**src/rtl/hc86_out_deser.sv**
```systemverilog
// Deserializer for the hc86 XOR gate output: packs accepted bits LSB-first into
// parity-tagged, counted words on a valid/ready port. Optional checker: HC86_CHECK_EN.
module hc86_out_deser #(
  parameter int unsigned WIDTH = 8,
  parameter int unsigned CNT_W = 16
) (
  input  logic             clk,
  input  logic             rst,
  input  logic             bit_in,
  input  logic             bit_valid,
  output logic             bit_ready,
  input  logic             flush,
  input  logic             chk_a,
  input  logic             chk_b,
  output logic [WIDTH-1:0] word_out,
  output logic             word_par,
  output logic             word_valid,
  input  logic             word_ready,
  output logic [CNT_W-1:0] word_cnt,
  output logic [7:0]       err_cnt,
  output logic             err_flag
);

  localparam int unsigned IDX_W = (WIDTH > 1) ? $clog2(WIDTH) : 1;
  localparam logic [IDX_W-1:0] LAST_IDX = IDX_W'(WIDTH - 1);

  logic [IDX_W-1:0] idx;
  logic [WIDTH-2:0] asm_q;
  logic             last;
  logic             accept;
  logic [WIDTH-1:0] full_word;

  // The final bit stalls only while a completed word is still waiting downstream.
  assign last      = (idx == LAST_IDX);
  assign bit_ready = !(word_valid && last);
  assign accept    = bit_valid && bit_ready && !flush;
  assign full_word = {bit_in, asm_q};

  always_ff @(posedge clk or posedge rst) begin
    if (rst) begin
      idx        <= '0;
      asm_q      <= '0;
      word_out   <= '0;
      word_par   <= 1'b0;
      word_valid <= 1'b0;
      word_cnt   <= '0;
    end else begin
      if (word_valid && word_ready) begin
        word_valid <= 1'b0;
      end
      if (flush) begin
        idx   <= '0;
        asm_q <= '0;
      end else if (accept) begin
        if (!last) begin
          asm_q <= asm_q | ((WIDTH-1)'(bit_in) << idx);
          idx   <= idx + IDX_W'(1);
        end else begin
          // Output register is free here: bit_ready forbids this branch while holding.
          word_out   <= full_word;
          word_par   <= ^full_word;
          word_valid <= 1'b1;
          word_cnt   <= word_cnt + CNT_W'(1);
          idx        <= '0;
          asm_q      <= '0;
        end
      end
    end
  end

`ifdef HC86_CHECK_EN
  logic mismatch;

  assign mismatch = bit_in != (chk_a ^ chk_b);

  // Saturating mismatch counter plus sticky flag, updated on every kept bit.
  always_ff @(posedge clk or posedge rst) begin
    if (rst) begin
      err_cnt  <= '0;
      err_flag <= 1'b0;
    end else if (accept && mismatch) begin
      if (err_cnt != 8'hFF) begin
        err_cnt <= err_cnt + 8'd1;
      end
      err_flag <= 1'b1;
    end
  end
`else
  logic unused_chk;

  assign unused_chk = chk_a ^ chk_b;
  assign err_cnt    = '0;
  assign err_flag   = 1'b0;
`endif

endmodule

```
**config.mk**
```make
export PLATFORM = asap7
export DESIGN_NAME = hc86_out_deser
export DESIGN_NICKNAME = d
export VERILOG_FILES = /design/src/rtl/hc86_out_deser.sv
export SDC_FILE = /design/constraint.sdc
export NUM_CORES = 1
export LEC_CHECK = 0
export BUFFER_PORTS_ARGS = -buffer_cell BUFx4_ASAP7_75t_R
export CAP_MARGIN = 10
export CORE_AREA = 0.8 0.8 7.8 8
export CORNER = WC
export DETAILED_ROUTE_END_ITERATION = 16
export DIE_AREA = 0 0 8.6 8.8
export PLACE_DENSITY = 0.85
export SETUP_SLACK_MARGIN = 5.0
export SLEW_MARGIN = 20
export SYNTH_ARGS = -nofsm -noshare
export SYNTH_HDL_FRONTEND = slang
export SYNTH_SLANG_ARGS = --single-unit
```
**constraint.sdc**
```tcl
# times in ps, capacitances in fF
create_clock -name clk -period 650 [get_ports clk]
set_input_delay 162.5 -clock clk [delete_from_list [all_inputs] [get_ports clk]]
set_output_delay 162.5 -clock clk [all_outputs]
set_load 3 [all_outputs]
```
==> out/qor.csv, run 1 <==
stage,metric,value,unit
status,status,"finished, final reports clean",
global_routing,grt_pass1_vias,1709,
synthesis,syn-cell-area,28.5,um^2
clock_tree,cts_hold_buffers,0,
layout,finish.utilization,70.5,%
critical_path,rrSetupSlack,113,ps
die,core,48.9,um^2
layout,syn_to_final_growth,21.2,%
min_path,min_path_type,register to register,
die,die_w,8.60,um
die,die_h,8.80,um
timing,final-max-slew-violation-count,0,
placement,hpwl,314,um
die,placementRows,26,
synthesis,yosysMostFrequentCell,INVx1,
clock_tree,postCtsSetupRepairBufs,0,
layout,nFillCells,254,
critical_path,worstSetupStartpointType,register,
global_routing,grt.overflow.total,0,
synthesis,synthTopCellsByCount,"INVx1, DFFASRHQNx1, BUFx2, OR4x1, XNOR2x2",
die,initial_core_util,58.2,%
drt,drt_pass1_iterations,4,
critical_path,critical_path_class,register to register,
synthesis,synth_top_area_share,48.0,%
timing,finalCritPeriodShare,82.6,%
pwr,ir_drop,0.874,mV
clock_tree,htree_levels,2,
clock_tree,clkSlewWorstSetupHoldPaths,53,ps
timing,whs,85.8,ps
clock_tree,root_buffer,BUFx2,
timing,tns,0,ps
placement,io_buffers,32,
critical_path,cp.arrival,587,ps
clock_tree,clk_path_buf_depth,2,
pwr,power_switching,0.0000290,W
clock_tree,cts_buffers,5,
flow_run,maxCapViolations,0,
die,dieArea,75.7,um^2
timing,min_period,537,ps
pwr,p_clk_share,32.5,%
global_routing,track_usage,7.57,%
critical_path,reg2reg_depth,5,
synthesis,ys_types,22,
critical_path,crit_path_max_fanout,18,
pwr,seqPwrFrac,46.3,%
critical_path,endpoint_kind,register,
synthesis,synth_area_leaders,"DFFASRHQNx1, XNOR2x2, INVx1",
synthesis,yosysWarningCount,1,
clock_tree,cts_resized,0,
placement,pre_cts_ws,83.1,ps
min_path,hp-start,word_valid,
timing,hold_viol,0,
synthesis,synth_area_per_cell,0.146,um^2
pwr,comb_power_share,21.2,%
clock_tree,clkSinkCount,36,
global_routing,grt_pass1_wl,741,um
layout,layout-drive-gt1-share,30.2,%
synthesis,synthArstFlopShare,100,%
synthesis,synth-main-ff-cell,DFFASRHQNx1,
drt,vias_per_cell,5.80,
critical_path,timing.rr.end,word_par,
pwr,swShare,32.0,%
timing,setup_ws,113,ps
timing,tightest_slew,183,ps
layout,final_nets,269,
drt,drt_iter0_drc,29,
synthesis,syn_inst,195,
critical_path,timing.rr.start,idx[2],
drt,ant_nets,0,
critical_path,startpoint,idx[2],
drt,finalWirelength,429,um
critical_path,cp-endpoint,word_par,
layout,diodes,0,
drt,drc,0,
clock_tree,clock_latency,78,ps
pwr,p_leak,331,nW
placement,gp_congestion,0.565,
pwr,internal_power,0.0000614,W
timing,finalSetupViolCount,0,
timing,grt_setup_unrepaired,false,
clock_tree,cts_tree,done,
synthesis,synth_area_leader_cell,DFFASRHQNx1,
die,ioPinCount,44,
timing,skew,8.14,ps
synthesis,ys_ff_latch,36,
global_routing,grt_max_degree,37,
timing,slew-limit-headroom,42.9,%
critical_path,worstPathRequired,700,ps
synthesis,seq_area_frac_synth,48.0,%
drt,vias,1821,
drt,wl_per_cell,1.37,um
timing,fmax,1860,MHz
pwr,power_density,2630,nW/um^2
[kinds of logic after synthesis]
family,count (synthesis),share of synthesized area [%]
buf+inv,61,13.1
xor+xnor,21,12.2
simple gates,51,17.2
compound gates,24,9.27
flops,36,48.0
other cells,2,0.307
[how the worst min path moves through the flow]
stage | cells after the start | to | slack (ps)
after floorplan | 1 | word_valid | 84
after detailed placement | 1 | word_valid | 88
after global routing | 2 | word_valid | 86
final | 1 | word_valid | 86
after CTS | 1 | word_valid | 87
after global placement | 1 | word_valid | 89
[through the flow]
stage | power (W) | cells | instance area [um^2]
floorplan | 0.0000577 | 238 | 30.3
global placement | 0.0000615 | 304 | 33.4
detailed placement | 0.0000617 | 304 | 33.4
CTS | 0.0000904 | 312 | 34.1
global route | 0.0000939 | 314 | 34.5
finish | 0.0000907 | 314 | 34.5
[flip-flops by register name, indices dropped and copies added, names as in the netlist]
name,cells
asm_q,7
idx,3
word_cnt,16
word_out,8
word_par,1
word_valid,1
[routing by layer]
layer | global-route usage [%] | vias to the layer above | wire, um
M7 | 0 | - | 0
M6 | 0 | 0 | 0
M5 | 3.21 | 0 | 19
M4 | 2.31 | 30 | 33
M3 | 15.2 | 117 | 218
M2 | 16.3 | 990 | 157
M1 | - | 684 | -
[placed cells by master, fill, tap and decap left out]
master       synthesis  routed
OAI21x1              5       5
XNOR2x1              7       7
XNOR2x2             14      14
BUFx2               16       9
OR5x1                5       5
BUFx10               0       3
OR2x2                2       2
BUFx4                0      32
AND4x1               3       3
OR3x1                8       8
INVx1               40      39
TIEHIx1              1      36
DFFASRHQNx1         36      36
NAND2x1             12      12
OA211x2              2       2
INVx2                0       1
INVx3                0       1
AOI21x1              6       6
NOR2x1               1       1
OR4x1               16      16
TIELOx1              1       9
AND2x2               4       4
OA21x2              11      11
[power by group through the flow]
stage | combinational [W] | clock (W) | sequential [W]
after CTS | 0.0000186 | 0.0000298 | 0.0000420
final | 0.0000192 | 0.0000295 | 0.0000420
after detailed placement | 0.0000185 | 0 | 0.0000432
after global placement | 0.0000184 | 0 | 0.0000431
after floorplan | 0.0000154 | 0 | 0.0000423
after global routing | 0.0000203 | 0.0000314 | 0.0000423
[area by class of cell]
cell class | instances | area (um^2) | share of cell area (%)
clock inverters | 1 | 0.0729 | 0.211
repair buffers | 37 | 3.89 | 11.3
inverters | 40 | 1.76 | 5.11
tie cells | 45 | 1.97 | 5.71
multi-input cells | 96 | 11.0 | 31.9
well taps | 52 | 1.52 | 4.40
flip-flops and latches | 36 | 13.6 | 39.6
clock buffers | 7 | 0.642 | 1.86
[worst max-delay path, cell delays in order (launching register included)]
cell,delay [ps]
DFFASRHQNx1,141
OR2x2,56
OR5x1,140
BUFx2,98
NAND2x1,32
OA21x2,36
Note: power is estimated with default switching activity, not from simulation.
==> run 2: changes to the inputs <==
CORE_AREA = 0.8 0.8 8.1 8.3   (was 0.8 0.8 7.8 8)
DIE_AREA = 0 0 8.9 9.1   (was 0 0 8.6 8.8)
PLACE_DENSITY = 0.8   (was 0.85)
clock period = 530 ps   (was 650 ps; I/O delays follow)
==> out/qor.csv, run 2 (synthesized netlist as in run 1, its figures left out) <==
stage,metric,value,unit,change
status,status,"finished, final reports clean",,unchanged
layout,top_register,word_cnt,,unchanged
die,core,53.1,um^2,was 48.9 um^2
placement,placed_area,33.7,um^2,was 33.4 um^2
flow_run,maxCapViolations,0,,unchanged
layout,top_regs,"word_cnt x16, word_out x8, asm_q x7",,unchanged
layout,layout-drive-gt1-share,30.7,%,was 30.2%
clock_tree,clkSlewWorstSetupHoldPaths,52,ps,was 53 ps
timing,tightest_slew,136,ps,was 183 ps
clock_tree,cts_buffers,5,,unchanged
global_routing,track_usage,7.05,%,was 7.57%
pwr,power_density,3440,nW/um^2,was 2630 nW/um^2
clock_tree,clkSinkCount,36,,unchanged
pwr,power,0.000120,W,was 0.0000907 W
critical_path,cp.arrival,359,ps,was 587 ps
timing,grt_setup_unrepaired,false,,unchanged
drt,finalWirelength,423,um,was 429 um
global_routing,grt.overflow.total,0,,unchanged
die,placementRows,27,,was 26
global_routing,grt_max_degree,37,,unchanged
drt,drt_iter0_drc,17,,was 29
die,ioPinCount,44,,unchanged
drt,drt_pass1_iterations,2,,was 4
die,initial_core_util,53.6,%,was 58.2%
placement,gp_congestion,0.559,,was 0.565
pwr,p_leak,340,nW,was 331 nW
layout,diodes,0,,unchanged
clock_tree,root_buffer,BUFx2,,unchanged
layout,largest_register_ffs,16,,unchanged
die,dieArea,81.0,um^2,was 75.7 um^2
critical_path,endpoint_kind,output port,,was register
clock_tree,htree_levels,2,,unchanged
timing,fmax,2040,MHz,
drt,ant_nets,0,,unchanged
timing,min_period,491,ps,
clock_tree,clock_latency,78,ps,about the same
clock_tree,postCtsSetupRepairBufs,0,,unchanged
drt,drc,0,,unchanged
drt,top_layer,M5,,unchanged
layout,fin_area,34.9,um^2,was 34.5 um^2
timing,tns,0,ps,unchanged
layout,syn_to_final_growth,22.6,%,was 21.2%
drt,wl_m2,154,um,was 157 um
placement,io_buffers,32,,unchanged
critical_path,critical_path_class,register to output port,,was register to register
timing,slew-limit-headroom,57.4,%,was 42.9%
critical_path,startpoint,idx[0],,was idx[2]
global_routing,grt_pass1_vias,1694,,was 1709
drt,vias,1799,,was 1821
layout,final_common_cell,INVx1,,unchanged
critical_path,worstPathRequired,398,ps,was 700 ps
die,die_h,9.10,um,was 8.80 um
min_path,hp-start,word_ready,,was word_valid
clock_tree,cts_resized,0,,unchanged
die,die_w,8.90,um,was 8.60 um
clock_tree,clk_path_buf_depth,2,,unchanged
min_path,min_path_type,primary input to register,,was register to register
pwr,ir_drop,1.21,mV,was 0.874 mV
timing,finalSetupViolCount,0,,unchanged
global_routing,grt_pass1_wl,711,um,was 741 um
timing,hold_viol,0,,unchanged
layout,layout_common_cells,"INVx1, DFFASRHQNx1, TIEHIx1",,unchanged
layout,final_nets,271,,was 269
timing,skew,8.23,ps,was 8.14 ps
placement,hpwl,323,um,was 314 um
drt,wl_per_cell,1.33,um,was 1.37 um
drt,vias_per_cell,5.66,,was 5.80
critical_path,crit_path_max_fanout,10,,was 18
timing,final-max-slew-violation-count,0,,unchanged
drt,m4_length,37,um,was 33 um
drt,wl_m3,204,um,was 218 um
layout,nFillCells,274,,was 254
clock_tree,cts_hold_buffers,0,,unchanged
critical_path,worstSetupStartpointType,register,,unchanged
critical_path,timing.rr.start,word_cnt[7],,was idx[2]
clock_tree,cts_tree,done,,unchanged
timing,finalCritPeriodShare,92.7,%,
==> run 2: changes by cell type in the layout (fill, tap and decap cells not counted), sizes merged <==
cell,change
BUF,+3
INV,-1
==> run 2: power by group <==
| group | leakage, nW | total (W) | internal (W) | switching, W |
|---|---|---|---|---|
| registers | 82.8 | 0.0000514 | 0.0000483 | 0.00000304 |
| clock network | 16.5 | 0.0000453 | 0.0000248 | 0.0000204 |
| logic | 241 | 0.0000233 | 0.0000110 | 0.0000121 |
| total | 340 | 0.000120 | 0.0000841 | 0.0000355 |
==> run 2: per-layer routing <==
metal	up-vias	track usage, %
M6	0	0
M1	689	-
M5	0	4.08
M2	979	14.8
M3	101	13.6
M4	30	2.47
M7	-	0
==> run 2: path summary, 6_finish.rpt <==
path | endpoint | cells after the start | slack, ps
worst min register to register | word_valid | 1 | 88
worst max-delay path | bit_ready | 2 | 39
min in group asynchronous | word_out[7] | 2 | 77
worst min-delay path | word_valid | 2 | 65
max in group asynchronous | word_cnt[15] | 4 | 322
worst max register to register | word_cnt[14] | 4 | 102
==> run 2: cell type report <==
| class | instances | area [um^2] | share of cell area, % |
|---|---|---|---|
| sequential | 36 | 13.6 | 39.1 |
| multi-input combinational | 96 | 11.0 | 31.5 |
| timing repair buffer | 39 | 4.01 | 11.5 |
| tie | 45 | 1.97 | 5.64 |
| inverter | 40 | 1.76 | 5.05 |
| tap | 54 | 1.57 | 4.51 |
| clock buffer | 8 | 0.948 | 2.72 |
==> run 2: worst max-delay path: stages (launching register included) <==
cell	delay, ps
DFFASRHQNx1	144
OR4x1	82
BUFx4	53
==> run 2: metrics by stage <==
| stage | instances | setup WS [ps] | utilization [%] | hold slack, ps |
|---|---|---|---|---|
| global placement | 308 | 56.4 | 63.3 | 89.7 |
| global route | 318 | 23.4 | 65.7 | 57.7 |
| CTS | 316 | 36.6 | 65.1 | 63.1 |
| floorplan | 238 | 104 | - | 83.6 |
| finish | 318 | 38.9 | 65.7 | 64.7 |
| detailed placement | 308 | 54.0 | 63.3 | 90.5 |
==> run 3: changes to the inputs <==
CORE_AREA = 0.8 0.8 8 8.2   (was 0.8 0.8 8.1 8.3)
CTS_BUF_LIST = BUFx4_ASAP7_75t_R   (was unset)
DIE_AREA = 0 0 8.8 9   (was 0 0 8.9 9.1)
PLACE_DENSITY = 0.81   (was 0.8)
RECOVER_POWER = 50   (was unset)
==> out/qor.csv, run 3 (synthesized netlist as in run 1, its figures left out) <==
stage,metric,value,unit,change
status,status,"finished, final reports clean",,unchanged
clock_tree,postCtsSetupRepairBufs,0,,unchanged
layout,final_nets,271,,unchanged
layout,largest_register_ffs,16,,unchanged
timing,tightest_slew,138,ps,was 136 ps
die,die_h,9,um,was 9.10 um
critical_path,critical_path_class,register to output port,,unchanged
global_routing,track_usage,7.06,%,was 7.05%
clock_tree,cts_buffers,5,,unchanged
drt,finalWirelength,423,um,unchanged
global_routing,grt_pass1_vias,1684,,was 1694
clock_tree,clock_latency,79,ps,was 78 ps
layout,layout-drive-gt1-share,30.3,%,was 30.7%
placement,pre_cts_ws,41.8,ps,was 54.0 ps
die,dieArea,79.2,um^2,was 81.0 um^2
layout,fin_area,34.5,um^2,was 34.9 um^2
critical_path,cp.arrival,357,ps,was 359 ps
pwr,power_density,3240,nW/um^2,was 3440 nW/um^2
critical_path,endpoint_kind,output port,,unchanged
pwr,p_leak,328,nW,was 340 nW
drt,drt_pass1_iterations,4,,was 2
pwr,ir_drop,1.13,mV,was 1.21 mV
timing,finalSetupViolCount,0,,unchanged
layout,top_regs,"word_cnt x16, word_out x8, asm_q x7",,unchanged
pwr,internal_power,0.0000762,W,was 0.0000841 W
timing,slew-limit-headroom,57.0,%,was 57.4%
clock_tree,cts_resized,0,,unchanged
placement,hpwl,322,um,was 323 um
clock_tree,htree_levels,2,,unchanged
pwr,power_switching,0.0000352,W,was 0.0000355 W
drt,wl_per_cell,1.33,um,unchanged
timing,hold_viol,0,,unchanged
clock_tree,clkSlewWorstSetupHoldPaths,33,ps,was 52 ps
layout,nFillCells,288,,was 274
layout,diodes,0,,unchanged
drt,drt_iter0_drc,44,,was 17
critical_path,worstSetupStartpointType,register,,unchanged
timing,skew,5.21,ps,was 8.23 ps
min_path,min_path_type,primary input to register,,unchanged
layout,final_common_cell,INVx1,,unchanged
pwr,comb_power_share,20.6,%,was 19.4%
clock_tree,cts_hold_buffers,0,,unchanged
placement,io_buffers,32,,unchanged
global_routing,grt_max_degree,37,,unchanged
global_routing,grt.overflow.total,0,,unchanged
timing,final-max-slew-violation-count,0,,unchanged
drt,ant_nets,0,,unchanged
clock_tree,cts_tree,done,,unchanged
timing,min_period,489,ps,was 491 ps
global_routing,grt_pass1_wl,708,um,was 711 um
clock_tree,root_buffer,BUFx4,,was BUFx2
layout,top_register,word_cnt,,unchanged
placement,gp_congestion,0.564,,was 0.559
layout,syn_to_final_growth,21.1,%,was 22.6%
clock_tree,clk_path_buf_depth,2,,unchanged
drt,drc,0,,unchanged
pwr,swShare,31.5,%,was 29.6%
drt,vias,1807,,was 1799
drt,vias_per_cell,5.68,,was 5.66
die,initial_core_util,54.4,%,was 53.6%
die,core,52.4,um^2,was 53.1 um^2
layout,layout_common_cells,"INVx1, BUFx4, DFFASRHQNx1, TIEHIx1, OR4x1",,"was INVx1, DFFASRHQNx1, TIEHIx1"
pwr,p_clk_share,33.2,%,was 37.7%
clock_tree,clkSinkCount,36,,unchanged
timing,setup_ws,40.5,ps,was 38.9 ps
placement,placed_area,33.7,um^2,unchanged
pwr,seqPwrFrac,46.2,%,was 42.8%
pwr,power,0.000112,W,was 0.000120 W
flow_run,maxCapViolations,0,,unchanged
critical_path,worstPathRequired,398,ps,about the same
timing,finalCritPeriodShare,92.4,%,was 92.7%
die,placementRows,27,,unchanged
timing,grt_setup_unrepaired,false,,unchanged
die,die_w,8.80,um,was 8.90 um
timing,fmax,2040,MHz,about the same
timing,tns,0,ps,unchanged
critical_path,crit_path_max_fanout,10,,unchanged
critical_path,rrSetupSlack,65,ps,was 102 ps
die,ioPinCount,44,,unchanged
-- run 3: cell types whose count changed in the layout (fill, tap and decap cells not counted), sizes merged --
cell | before | now
INV | 40 | 42
BUF | 47 | 45
-- run 3: critical path, stage by stage, from the launching register on --
cell         delay (ps)
DFFASRHQNx1         140
OR4x1                84
BUFx4                53
-- run 3: per-layer routing --
metal  GRT usage [%]  part of all wire [%]  wire length (um)  up-vias
M5              3.47                   6.1                26        0
M1                 -                     -                 -      690
M6                 0                     0                 0        0
M2              15.1                    37               158      971
M7                 0                     0                 0        -
M4              2.50                   7.8                33       34
M3              13.8                    49               206      112
-- run 3: area by class of cell --
cell class                      instances  area, um^2  share of cell area, %
Tap cell                               54        1.57                   4.57
Timing Repair Buffer                   39        3.79                   11.0
Sequential cell                        36        13.6                   39.6
Inverter                               40        1.75                   5.08
Tie cell                               45        1.97                   5.71
Clock buffer                            6       0.612                   1.78
Multi-Input combinational cell         96        11.0                   31.9
Clock inverter                          2       0.131                  0.381
-- run 3: per-stage QoR --
stage / hold slack (ps) / std cells / utilization, %
detailed placement: 92.0 / 308 / 64.3
global placement: 87.5 / 308 / 64.3
floorplan: 83.6 / 238 / -
CTS: 68.7 / 316 / 65.7
global route: 65.5 / 318 / 65.8
finish: 70.2 / 318 / 65.8
-- run 3: power groups by stage --
stage	Combinational, W	Clock (W)	Sequential [W]
finish	0.0000231	0.0000370	0.0000516
global route	0.0000244	0.0000398	0.0000519
CTS	0.0000229	0.0000377	0.0000517
detailed placement	0.0000229	0	0.0000528
global placement	0.0000226	0	0.0000528
floorplan	0.0000189	0	0.0000518
-- run 3: worst paths after layout --
path                            start      endpoint  cells past startpoint
min in group asynchronous         rst  word_cnt[14]                      2
setup reg to reg               idx[0]   word_out[7]                      5
max in group asynchronous         rst   word_cnt[8]                      4
setup / recovery               idx[0]     bit_ready                      2
hold reg to reg            word_valid    word_valid                      1
hold / removal             word_ready    word_valid                      2
